**src/rtl/sort_pkg.sv**
```systemverilog
// Shared defaults and state encoding for the serial insertion sorter.
package sort_pkg;

  localparam int N_DEF = 8;
  localparam int W_DEF = 8;
  localparam int CNT_W = $clog2(N_DEF + 1);

  typedef enum logic {
    LOAD = 1'b0,
    EMIT = 1'b1
  } state_t;

endpackage

```
**src/rtl/sort_cell.sv**
```systemverilog
// One slot of the insertion array: keeps, takes the new value, or takes the
// left neighbour's value depending on where the new element belongs.
module sort_cell #(
  parameter int W = 8
) (
  input  logic [W-1:0] own_val,
  input  logic [W-1:0] left_val,
  input  logic [W-1:0] d,
  input  logic         occupied,
  input  logic         left_gt,
  output logic [W-1:0] next_val,
  output logic         gt
);

  // Strict compare keeps ties stable: an equal newcomer lands after the old equals.
  assign gt = !occupied || (own_val > d);

  always_comb begin
    if (left_gt) begin
      next_val = left_val;
    end else if (gt) begin
      next_val = d;
    end else begin
      next_val = own_val;
    end
  end

endmodule

```
**src/rtl/seq_sort8.sv**
```systemverilog
// Serial-in/serial-out insertion sorter: loads N elements into a sorted array,
// then streams them out smallest first.
module seq_sort8
  import sort_pkg::*;
#(
  parameter int N = N_DEF,
  parameter int W = W_DEF
) (
  input  logic         clk,
  input  logic         rst,
  input  logic         in_valid,
  output logic         in_ready,
  input  logic [W-1:0] in_data,
  output logic         out_valid,
  input  logic         out_ready,
  output logic [W-1:0] out_data,
  output logic         out_last,
  output logic         busy
);

  localparam int CW = $clog2(N + 1);

  state_t                state_q, state_d;
  logic [CW-1:0]         count_q, count_d;
  logic [N-1:0][W-1:0]   data_q, data_d;
  logic [N-1:0][W-1:0]   ins_val;
  logic [N-1:0]          gt_vec;

  for (genvar i = 0; i < N; i++) begin : g_cell
    logic [W-1:0] left_val;
    logic         left_gt;

    if (i == 0) begin : g_first
      assign left_val = '0;
      assign left_gt  = 1'b0;
    end else begin : g_rest
      assign left_val = data_q[i-1];
      assign left_gt  = gt_vec[i-1];
    end

    sort_cell #(.W(W)) u_cell (
      .own_val  (data_q[i]),
      .left_val (left_val),
      .d        (in_data),
      .occupied (count_q > CW'(i)),
      .left_gt  (left_gt),
      .next_val (ins_val[i]),
      .gt       (gt_vec[i])
    );
  end

  always_ff @(posedge clk or posedge rst) begin
    if (rst) begin
      state_q <= LOAD;
      count_q <= '0;
      data_q  <= '0;
    end else begin
      state_q <= state_d;
      count_q <= count_d;
      data_q  <= data_d;
    end
  end

  // Emptied slots refill with zero so a drained array reads like a reset one.
  always_comb begin
    state_d = state_q;
    count_d = count_q;
    data_d  = data_q;
    case (state_q)
      LOAD: begin
        if (in_valid) begin
          data_d  = ins_val;
          count_d = count_q + CW'(1);
          if (count_q == CW'(N - 1)) begin
            state_d = EMIT;
          end
        end
      end
      EMIT: begin
        if (out_ready) begin
          for (int i = 0; i < N - 1; i++) begin
            data_d[i] = data_q[i+1];
          end
          data_d[N-1] = '0;
          count_d     = count_q - CW'(1);
          if (count_q == CW'(1)) begin
            state_d = LOAD;
          end
        end
      end
      default: state_d = LOAD;
    endcase
  end

  assign in_ready  = (state_q == LOAD);
  assign out_valid = (state_q == EMIT);
  assign out_data  = data_q[0];
  assign out_last  = (state_q == EMIT) && (count_q == CW'(1));
  assign busy      = (count_q != '0) || (state_q == EMIT);

endmodule

```
**config.mk**
```make
export PLATFORM = ihp-sg13g2
export DESIGN_NAME = seq_sort8
export DESIGN_NICKNAME = d
export VERILOG_FILES = /design/src/rtl/sort_pkg.sv /design/src/rtl/sort_cell.sv /design/src/rtl/seq_sort8.sv
export SDC_FILE = /design/constraint.sdc
export NUM_CORES = 1
export LEC_CHECK = 0
export ABC_AREA = 0
export CELL_PAD_IN_SITES_DETAIL_PLACEMENT = 1
export CELL_PAD_IN_SITES_GLOBAL_PLACEMENT = 1
export CORE_UTILIZATION = 45
export CTS_BUF_LIST = sg13g2_buf_8
export DETAILED_ROUTE_END_ITERATION = 12
export DONT_BUFFER_PORTS = 1
export PLACE_DENSITY = 0.77
export REMOVE_ABC_BUFFERS = 1
export SYNTH_ARGS = -nofsm -noshare
export SYNTH_HDL_FRONTEND = slang
export SYNTH_HIERARCHICAL = 1
export SYNTH_SLANG_ARGS = --single-unit
```
**constraint.sdc**
```tcl
create_clock -name clk -period 1.9 [get_ports clk]
set_input_delay 0.285 -clock clk [delete_from_list [all_inputs] [get_ports clk]]
set_output_delay 0.285 -clock clk [all_outputs]
set_load 0.05 [all_outputs]
```
---- Word level (Yosys, flattened, before mapping) ----
Index checks and enable logic that the tools add are counted.
word-level totals
  register bits ........................... 69
  bits in latches ......................... 0
  bits in writable memories ............... 0
  memory bits (read-only) ................. 0
  input bits .............................. 12
  output and inout bits ................... 12
  logic and storage cells ................. 95
  memories kept ........................... 0
operators by class
  $add $sub $neg .......................... 2
  multiply operators ...................... 0
  div/mod/pow operators ................... 0
  order comparisons ....................... 16
  equal/unequal tests ..................... 12
  shift operators ......................... 0
  multiplexer cells ....................... 26
  bitwise operators ....................... 1
  reduce and logical (&&, ||, !) cells .... 28
operator list
  cell                   number
  $mux W64               2
  $pmux W64 S2           1
  $mux W8                15
  $gt A8 B8 Y1           8
  $reduce_and A3 Y1      8
  $ne A3 B1 Y1 const B   7
  $gt A4 B3 Y1 const B   4
  $logic_or A1 B1 Y1     9
  $gt A4 B1 Y1 const B   2
  $gt A4 B2 Y1 const B   2
  $logic_not A1 Y1       8
  $mux W4                2
  $pmux W4 S2            1
  $add A4 B1 Y4 const B  1
  $eq A4 B1 Y1 const B   1
  $eq A4 B3 Y1 const B   1
  $mux W1                4
  $ne A2 B2 Y1 const B   2
  $reduce_bool A4 Y1     1
  $sub A4 B1 Y4 const B  1
  $ne A2 B1 Y1 const B   1
  $pmux W1 S2            1
  $reduce_and A2 Y1      1
  $logic_and A1 B1 Y1    1
  $not A1 Y1             1

---- Longest topological paths before layout ----
Gate-level depths: netlist of run 1.
  word-level depth ........................ 7
  depth in mapped cells ................... 14

---- By module ----
The synthesis of run 1 kept the hierarchy.
modules (own cells, without submodules)
  module     times used  cells each  area an instance (um^2)  sequential area each (um^2)
  sort_cell  8           89          901.5                    0.0
  seq_sort8  1           380         6186.7                   3380.2

---- Worst setup path before layout of run 1 ----
Ideal clock, no wire load.
  kind .................................... input to register
  start ................................... in in_data[6]
  end ..................................... reg data_q, in the netlist g_cell[6].left_val[5]
  setup time .............................. 0.122 ns
  data arrival time ....................... 1.572 ns
  data required time ...................... 1.778 ns
  path slack .............................. 0.206 ns
  cell stages on the path ................. 14
  buffers on the path ..................... 3
  path through ............................ nand2b_2 > a21oi_1 > nand3_1 > a21o_1 > buf_1 > a21oi_1 > buf_8 > inv_2 > and2_1 > buf_8 > a22oi_1 > nand3_1 > a21oi_1 > o21ai_1
RTL lines
  what                  RTL line         RTL
  from (decl)           seq_sort8.sv:13  input logic [W-1:0] in_data,
  to (signal assigned)  seq_sort8.sv:60  data_q <= data_d;
  to (decl)             seq_sort8.sv:25  logic [N-1:0][W-1:0] data_q, data_d;

==> results of run 1 <==
sequential cells by signal, summed over array words and instances, names as in the netlist:
name and cells:
out_valid 1, data_q 8, g_cell.left_val 48, count_q 4
out_data 8
final cells by class:
cell class / count / area, µm² / area share
multi-input combinational: 862 / 8460 / 0.608
sequential: 69 / 3380 / 0.243
timing repair buffer: 134 / 1080 / 0.0776
inverter: 84 / 472 / 0.0339
clock buffer: 17 / 401 / 0.0288
tie: 9 / 65.3 / 0.00469
clock inverter: 11 / 59.9 / 0.00430
cell usage in the layout (no fill, tap or decap), types with 16 or more instances in the layout:
cell and count:
sg13g2_a21o_1 17, sg13g2_a21oi_1 95, sg13g2_a22oi_1 66, sg13g2_and2_1 64, sg13g2_buf_1 118, sg13g2_buf_8 22
sg13g2_dfrbpq_1 69, sg13g2_inv_1 87, sg13g2_nand2_1 68, sg13g2_nand2b_1 62, sg13g2_nand2b_2 16, sg13g2_nand3_1 106
sg13g2_nand4_1 88, sg13g2_nor2b_1 26, sg13g2_nor3_1 57, sg13g2_o21ai_1 129, sg13g2_xnor2_1 34
where the power goes:
part | total (W) | internal (W) | switching [W]
sequential | 0.00336 | 0.00275 | 0.000609
combinational | 0.00470 | 0.00171 | 0.00300
clock | 0.00115 | 0.000669 | 0.000476
total | 0.00921 | 0.00513 | 0.00408
what timing repair did:
item                       4_1_cts  5_1_grt
setup buffers                    0        2
gates resized for setup          0        6
setup endpoints to repair        0       18
metal layers:
metal,part of all wire,track usage
Metal5,0.00021,0
Metal4,0.040,0.000929
Metal3,0.43,0.163
Metal2,0.53,0.267
final timing paths:
path	startpoint	to	depth (start not counted)
setup / recovery	g_cell[5].left_val[4]	g_cell[6].left_val[1]	12
hold / removal	out_ready	out_valid	1
setup reg to reg	g_cell[5].left_val[4]	g_cell[6].left_val[1]	12
hold reg to reg	count_q[2]	count_q[2]	1
max in group asynchronous	rst	g_cell[6].left_val[0]	3
min in group asynchronous	rst	count_q[0]	1
stage by stage:
stage / hold slack [ns] / setup slack (ns) / utilization / total power (W)
global route: 0.0952 / 0.00305 / 0.476 / 0.00984
detailed placement: 0.334 / 0.0314 / 0.459 / 0.00796
CTS: 0.117 / 0.0632 / 0.475 / 0.00912
finish: 0.137 / 0.133 / 0.476 / 0.00921
global placement: 0.323 / 0.121 / 0.459 / 0.00783
floorplan: 0.294 / -2.15 / - / 0.00633
==> results_tabular.tex, run 1 <==
\begin{tabular}{lr}
\hline
Metric & Value \\
\hline
\multicolumn{2}{l}{\textbf{Flow run}} \\
\quad Max-Cap Viols & 0 \\
\multicolumn{2}{l}{\textbf{Cells and area}} \\
\quad Final Net Count & 1189 \\
\quad Proportion of layout cells with a drive suffix above 1 & 0.0590 \\
\quad Non-filler instance count after layout & roughly 1200 \\
\quad Area of all placed cells without fillers & 0.0139 mm² \\
\quad Relative area change from synthesis to final layout & 3.92\% \\
\quad Fill cell count & approximately 2300 \\
\quad Antenna Diode Count & 0 \\
\multicolumn{2}{l}{\textbf{Timing}} \\
\quad Final Hold Viols & 0 \\
\quad Pins over their fanout limit & 1 \\
\quad Sum Neg Setup Slack & 0 ns \\
\quad Max-slew headroom & 0.848 \\
\quad Fin crit share & 0.930 \\
\quad Transition time at the pin with the least slew margin & 0.382 ns \\
\quad Final setup skew & around 0.010 ns \\
\quad Max frequency & about 0.57 GHz \\
\quad Pins over their slew limit & 0 \\
\quad Post-route minimum period & 1.77 ns \\
\quad Final setup violation count & 0 \\
\quad Setup repair after global routing missed its margin & false \\
\multicolumn{2}{l}{\textbf{Synthesis}} \\
\quad Number of instances in the synthesized netlist & between 1000 and 1500 \\
\quad Cell area after synthesis & approximately 0.013 mm² \\
\quad Average size of a mapped cell & about 12 µm² \\
\quad Synth Warn \# & 11 \\
\multicolumn{2}{l}{\textbf{Floorplan}} \\
\quad Row count & 45 \\
\quad Area of the core & 0.0292 mm² \\
\quad Tapcells inserted & 0 \\
\quad Boundary Pins & 24 \\
\quad Horizontal die dimension & 208 µm \\
\quad Floorplan die height & between 200 and 250 µm \\
\quad Full die area & 0.0431 mm² \\
\quad Starting density of the core & 0.458 \\
\multicolumn{2}{l}{\textbf{Placement}} \\
\quad Post-Place Cell Area & 0.0134 mm² \\
\quad HPWL after detailed placement & about 25 mm \\
\quad IO buf count & 0 \\
\quad GP Congestion & 0.456 \\
\quad Dpl cells & around 1200 \\
\multicolumn{2}{l}{\textbf{Power and ir drop}} \\
\quad VDD IR max & approximately 28 mV \\
\quad LEAKAGE & 886 nW \\
\quad Cell area power density & about 660 mW/mm² \\
\multicolumn{2}{l}{\textbf{Route}} \\
\quad Total via count in the routed design & about 8200 \\
\quad Initial drt markers & between 400 and 500 \\
\quad Total length of routed Metal4 wires & 1.37 mm \\
\quad Average via count per standard cell & 6.95 \\
\quad Wire length on Metal2 & 17.9 mm \\
\quad DRT Wirelength & 33.9 mm \\
\quad DRC errors left & 0 \\
\quad Drt wl/cell & between 20 and 30 µm \\
\quad 1st-pass router iterations & 5 \\
\quad Metal3 WL post-DR & about 15 mm \\
\quad Antenna-violating nets left & 0 \\
\multicolumn{2}{l}{\textbf{Clock tree}} \\
\quad Skew-Pair Late Insertion Delay & 0.24 ns \\
\quad Count of hold-fix buffers inserted at cts & 0 \\
\quad Clock root buffer & sg13g2\_buf\_8 \\
\quad Clock-pin slew on the worst setup and hold paths & roughly 0.030 ns \\
\quad Sinks on the clock net & a little under 70 \\
\quad CTS max path bufs & 2 \\
\quad H-tree levels & 4 \\
\quad TritonCTS clock tree & built \\
\quad Num CTS Buffers & 17 \\
\multicolumn{2}{l}{\textbf{Global route}} \\
\quad Number of global-route vias before repair & roughly 8100 \\
\quad Global-route wire length before repair & approximately 53 mm \\
\quad Gr ovfl total & 0 \\
\quad All-Layer GR Usage & 0.105 \\
\quad Antenna violations before repair & 0 \\
\quad Pin count of the biggest net entering global routing & 33 \\
\multicolumn{2}{l}{\textbf{Run status}} \\
\quad Violated checks & fanout limit \\
\quad Run status & finished, violations left \\
\multicolumn{2}{l}{\textbf{Setup path}} \\
\quad CP Data Required Time & 2.01 ns \\
\quad Worst path cell trace & xnor2\_1, nand4\_1, nor2\_1, a21oi\_1, a21oi\_2, buf\_2, buf\_1, nor3\_1, o21ai\_1, nand3\_1, a21oi\_1, o21ai\_1 \\
\quad Max stage delay cell, worst path & sg13g2\_dfrbpq\_1 \\
\quad Crit path buffers/inverters & 2 \\
\quad CP max FO & 8 \\
\quad CP arrival & between 1.5 and 2 ns \\
\quad Maximum single-stage delay on the critical path & $\sim$0.26 ns \\
\quad Reg-to-reg slack, setup & 0.13 ns \\
\quad Cell family with most CP delay & simple AND/OR/NAND/NOR gates \\
\quad Sort of element at the start of the critical path & flip-flop \\
\quad Critical path class & flip-flop to flip-flop \\
\quad Nature of the critical path endpoint & flip-flop \\
\multicolumn{2}{l}{\textbf{Min path}} \\
\quad Worst min-delay path class & input port to flip-flop \\
\hline
\end{tabular}
No activity file was read; power rests on OpenSTA's default activity.
==> inputs of run 2 (changes only) <==
- CORE_UTILIZATION: 45 -> 35
- PLACE_DENSITY: 0.77 -> 0.63
==> results_tabular.tex, run 2 (synthesis results as in run 1) <==
\begin{tabular}{lr}
\hline
Metric & Value \\
\hline
\multicolumn{2}{l}{\textbf{Run status}} \\
\quad Run status & finished, violations left \\
\quad Violated checks & fanout limit \\
\multicolumn{2}{l}{\textbf{Setup path}} \\
\quad CP Data Required Time & roughly 2 ns \\
\quad Critical path class & flip-flop to flip-flop \\
\quad Number of cells on the worst reg-to-reg path & 10 \\
\quad Nature of the critical path endpoint & flip-flop \\
\quad Maximum single-stage delay on the critical path & roughly 0.23 ns \\
\quad CP max FO & 8 \\
\quad Cell family with most CP delay & simple AND/OR/NAND/NOR gates \\
\quad Sort of element at the start of the critical path & flip-flop \\
\quad Most used cell, CP & sg13g2\_buf\_1 \\
\quad Crit path buffers/inverters & 2 \\
\quad Max stage delay cell, worst path & sg13g2\_dfrbpq\_1 \\
\quad Number of gates on the worst path with buffers counted & 10 \\
\quad Worst path cell trace & xnor2\_1, nand4\_1, buf\_1, nor4\_2, buf\_1, and2\_1, a22oi\_1, nand3\_1, a21oi\_1, o21ai\_1 \\
\quad CP arrival & between 1.5 and 2 ns \\
\multicolumn{2}{l}{\textbf{Route}} \\
\quad Total via count in the routed design & $\sim$8300 \\
\quad Drt wl/cell & $\sim$31 µm \\
\quad Initial drt markers & 444 \\
\quad DRC errors left & 0 \\
\quad Highest metal layer with signal wires & Metal4 \\
\quad Wire length on Metal2 & 18.9 mm \\
\quad Total length of routed Metal4 wires & 1.12 mm \\
\quad 1st-pass router iterations & 4 \\
\quad Metal3 WL post-DR & 16.7 mm \\
\quad Average via count per standard cell & 6.93 \\
\quad Antenna-violating nets left & 0 \\
\quad DRT Wirelength & between 30 and 40 mm \\
\multicolumn{2}{l}{\textbf{Placement}} \\
\quad Placement-stage worst setup slack & 0.0840 ns \\
\quad IO buf count & 0 \\
\quad HPWL after detailed placement & $\sim$27 mm \\
\quad GP Congestion & between 0.4 and 0.5 \\
\multicolumn{2}{l}{\textbf{Cells and area}} \\
\quad Final Net Count & between 1000 and 1500 \\
\quad Antenna Diode Count & 0 \\
\quad Commonest cells after routing, fill and taps aside & sg13g2\_o21ai\_1 (129), sg13g2\_buf\_1 (126), sg13g2\_nand3\_1 (106), sg13g2\_a21oi\_1 (95), sg13g2\_nand4\_1 (88) \\
\quad Proportion of layout cells with a drive suffix above 1 & 0.0570 \\
\quad Final design utilization & 0.371 \\
\quad Number of flip-flops in the largest register & 48 \\
\quad Most frequent standard cell in the layout excluding fill and tap cells & sg13g2\_o21ai\_1 \\
\quad Fill cell count & $\sim$2900 \\
\quad Relative area change from synthesis to final layout & 3.94\% \\
\multicolumn{2}{l}{\textbf{Timing}} \\
\quad Post-route minimum period & roughly 1.8 ns \\
\quad Pins over their slew limit & 0 \\
\quad Hold\_ws & roughly 0.13 ns \\
\quad Final setup margin & $\sim$0.13 ns \\
\quad Final Hold Viols & 0 \\
\quad Sum Neg Setup Slack & 0 ns \\
\quad Max-slew headroom & 0.830 \\
\quad Max frequency & between 0.5 and 0.6 GHz \\
\quad Final setup skew & approximately 0.005 ns \\
\quad Final setup violation count & 0 \\
\quad Fin crit share & 0.930 \\
\quad Transition time at the pin with the least slew margin & approximately 0.43 ns \\
\quad Pins over their fanout limit & 1 \\
\multicolumn{2}{l}{\textbf{Flow run}} \\
\quad Max-Cap Viols & 0 \\
\multicolumn{2}{l}{\textbf{Floorplan}} \\
\quad Area of the core & between 0.03 and 0.04 mm² \\
\quad Horizontal die dimension & approximately 230 µm \\
\quad Tapcells inserted & 0 \\
\quad Floorplan die height & 231 µm \\
\quad Row count & slightly above 50 \\
\quad Full die area & 0.0532 mm² \\
\quad Starting density of the core & 0.356 \\
\quad Boundary Pins & 24 \\
\multicolumn{2}{l}{\textbf{Clock tree}} \\
\quad Clock-pin slew on the worst setup and hold paths & about 0.03 ns \\
\quad Skew-Pair Late Insertion Delay & around 0.24 ns \\
\quad CTS max path bufs & 2 \\
\quad Count of hold-fix buffers inserted at cts & 0 \\
\quad H-tree levels & 4 \\
\quad TritonCTS clock tree & built \\
\quad Clock root buffer & sg13g2\_buf\_8 \\
\quad Sinks on the clock net & just under 70 \\
\quad Num CTS Buffers & 17 \\
\multicolumn{2}{l}{\textbf{Power and ir drop}} \\
\quad Cell area power density & 666 mW/mm² \\
\quad VDD IR max & 7.05 mV \\
\quad LEAKAGE & around 1400 nW \\
\multicolumn{2}{l}{\textbf{Global route}} \\
\quad Gr ovfl total & 0 \\
\quad Number of global-route vias before repair & 8464 \\
\quad Antenna violations before repair & 0 \\
\quad All-Layer GR Usage & 0.0916 \\
\quad Global-route wire length before repair & between 50 and 60 mm \\
\quad Pin count of the biggest net entering global routing & 33 \\
\multicolumn{2}{l}{\textbf{Min path}} \\
\quad Cells on Worst Hold Path & 1 \\
\quad Worst min-delay path class & input port to flip-flop \\
\hline
\end{tabular}
==> run 2: changes by cell type in the layout (fill, tap and decap cells not counted) <==
cell / change
sg13g2_dfrbpq_1: -1
sg13g2_nor2_2: -1
sg13g2_nor2_1: +1
sg13g2_buf_1: +8
sg13g2_dfrbpq_2: +1
sg13g2_buf_2: +1
sg13g2_buf_8: -2
sg13g2_buf_4: -1
==> run 2: repair_timing <==
item / in CTS / in global routing
endpoints found under the setup margin: 0 / 18
setup buffers: 0 / 2
resized for setup: 0 / 5
==> run 2: worst paths after layout <==
path	from	endpoint	slack, ns
worst max-delay path	g_cell[4].left_val[4]	g_cell[4].left_val[5]	0.13
worst min-delay path	out_ready	out_valid	0.13
worst max register to register	g_cell[4].left_val[4]	g_cell[4].left_val[5]	0.13
worst min register to register	g_cell[4].left_val[5]	g_cell[4].left_val[5]	0.34
max in group asynchronous	rst	g_cell[6].left_val[3]	1.01
min in group asynchronous	rst	data_q[58]	0.28
==> run 2: area by class of cell <==
class / instances / area (µm²) / area share
Clock buffer: 17 / 401 / 0.0288
Clock inverter: 11 / 59.9 / 0.00430
Inverter: 84 / 472 / 0.0339
Multi-Input combinational cell: 862 / 8460 / 0.607
Sequential cell: 69 / 3380 / 0.243
Tie cell: 9 / 65.3 / 0.00469
Timing Repair Buffer: 140 / 1090 / 0.0779
==> run 2: where the power goes <==
part	total [W]	switching, W	internal [W]
sequential	0.00333	0.000584	0.00275
combinational	0.00477	0.00306	0.00171
clock	0.00116	0.000488	0.000669
==> run 2: through the flow <==
stage          total power, W  cell area (µm²)  std cells
4_1_cts               0.00923            13900       1190
2_1_floorplan         0.00633            12400       1024
6_report              0.00927            13900       1192
3_5_place_dp          0.00805            13400       1162
3_3_place_gp          0.00795            13400       1162
5_1_grt               0.00997            13900       1192
==> run 2: metal layers <==
| layer | global-route usage | vias to the layer above |
|---|---|---|
| Metal3 | 0.150 | 187 |
| Metal5 | 0 | - |
| Metal2 | 0.223 | 3938 |
| Metal1 | - | 4132 |
| Metal4 | 0.00154 | 0 |
==> run 2: worst reg2reg max path, delay by kind of cell, from the launching register on <==
| family | cells | stage delay, ns |
|---|---|---|
| and+or+nand+nor | 4 | 0.66 |
| buffers and inverters | 2 | 0.35 |
| xor gates and xnor gates | 1 | 0.12 |
| AOI/OAI and AO/OA | 3 | 0.29 |
| DFF | 1 | 0.23 |
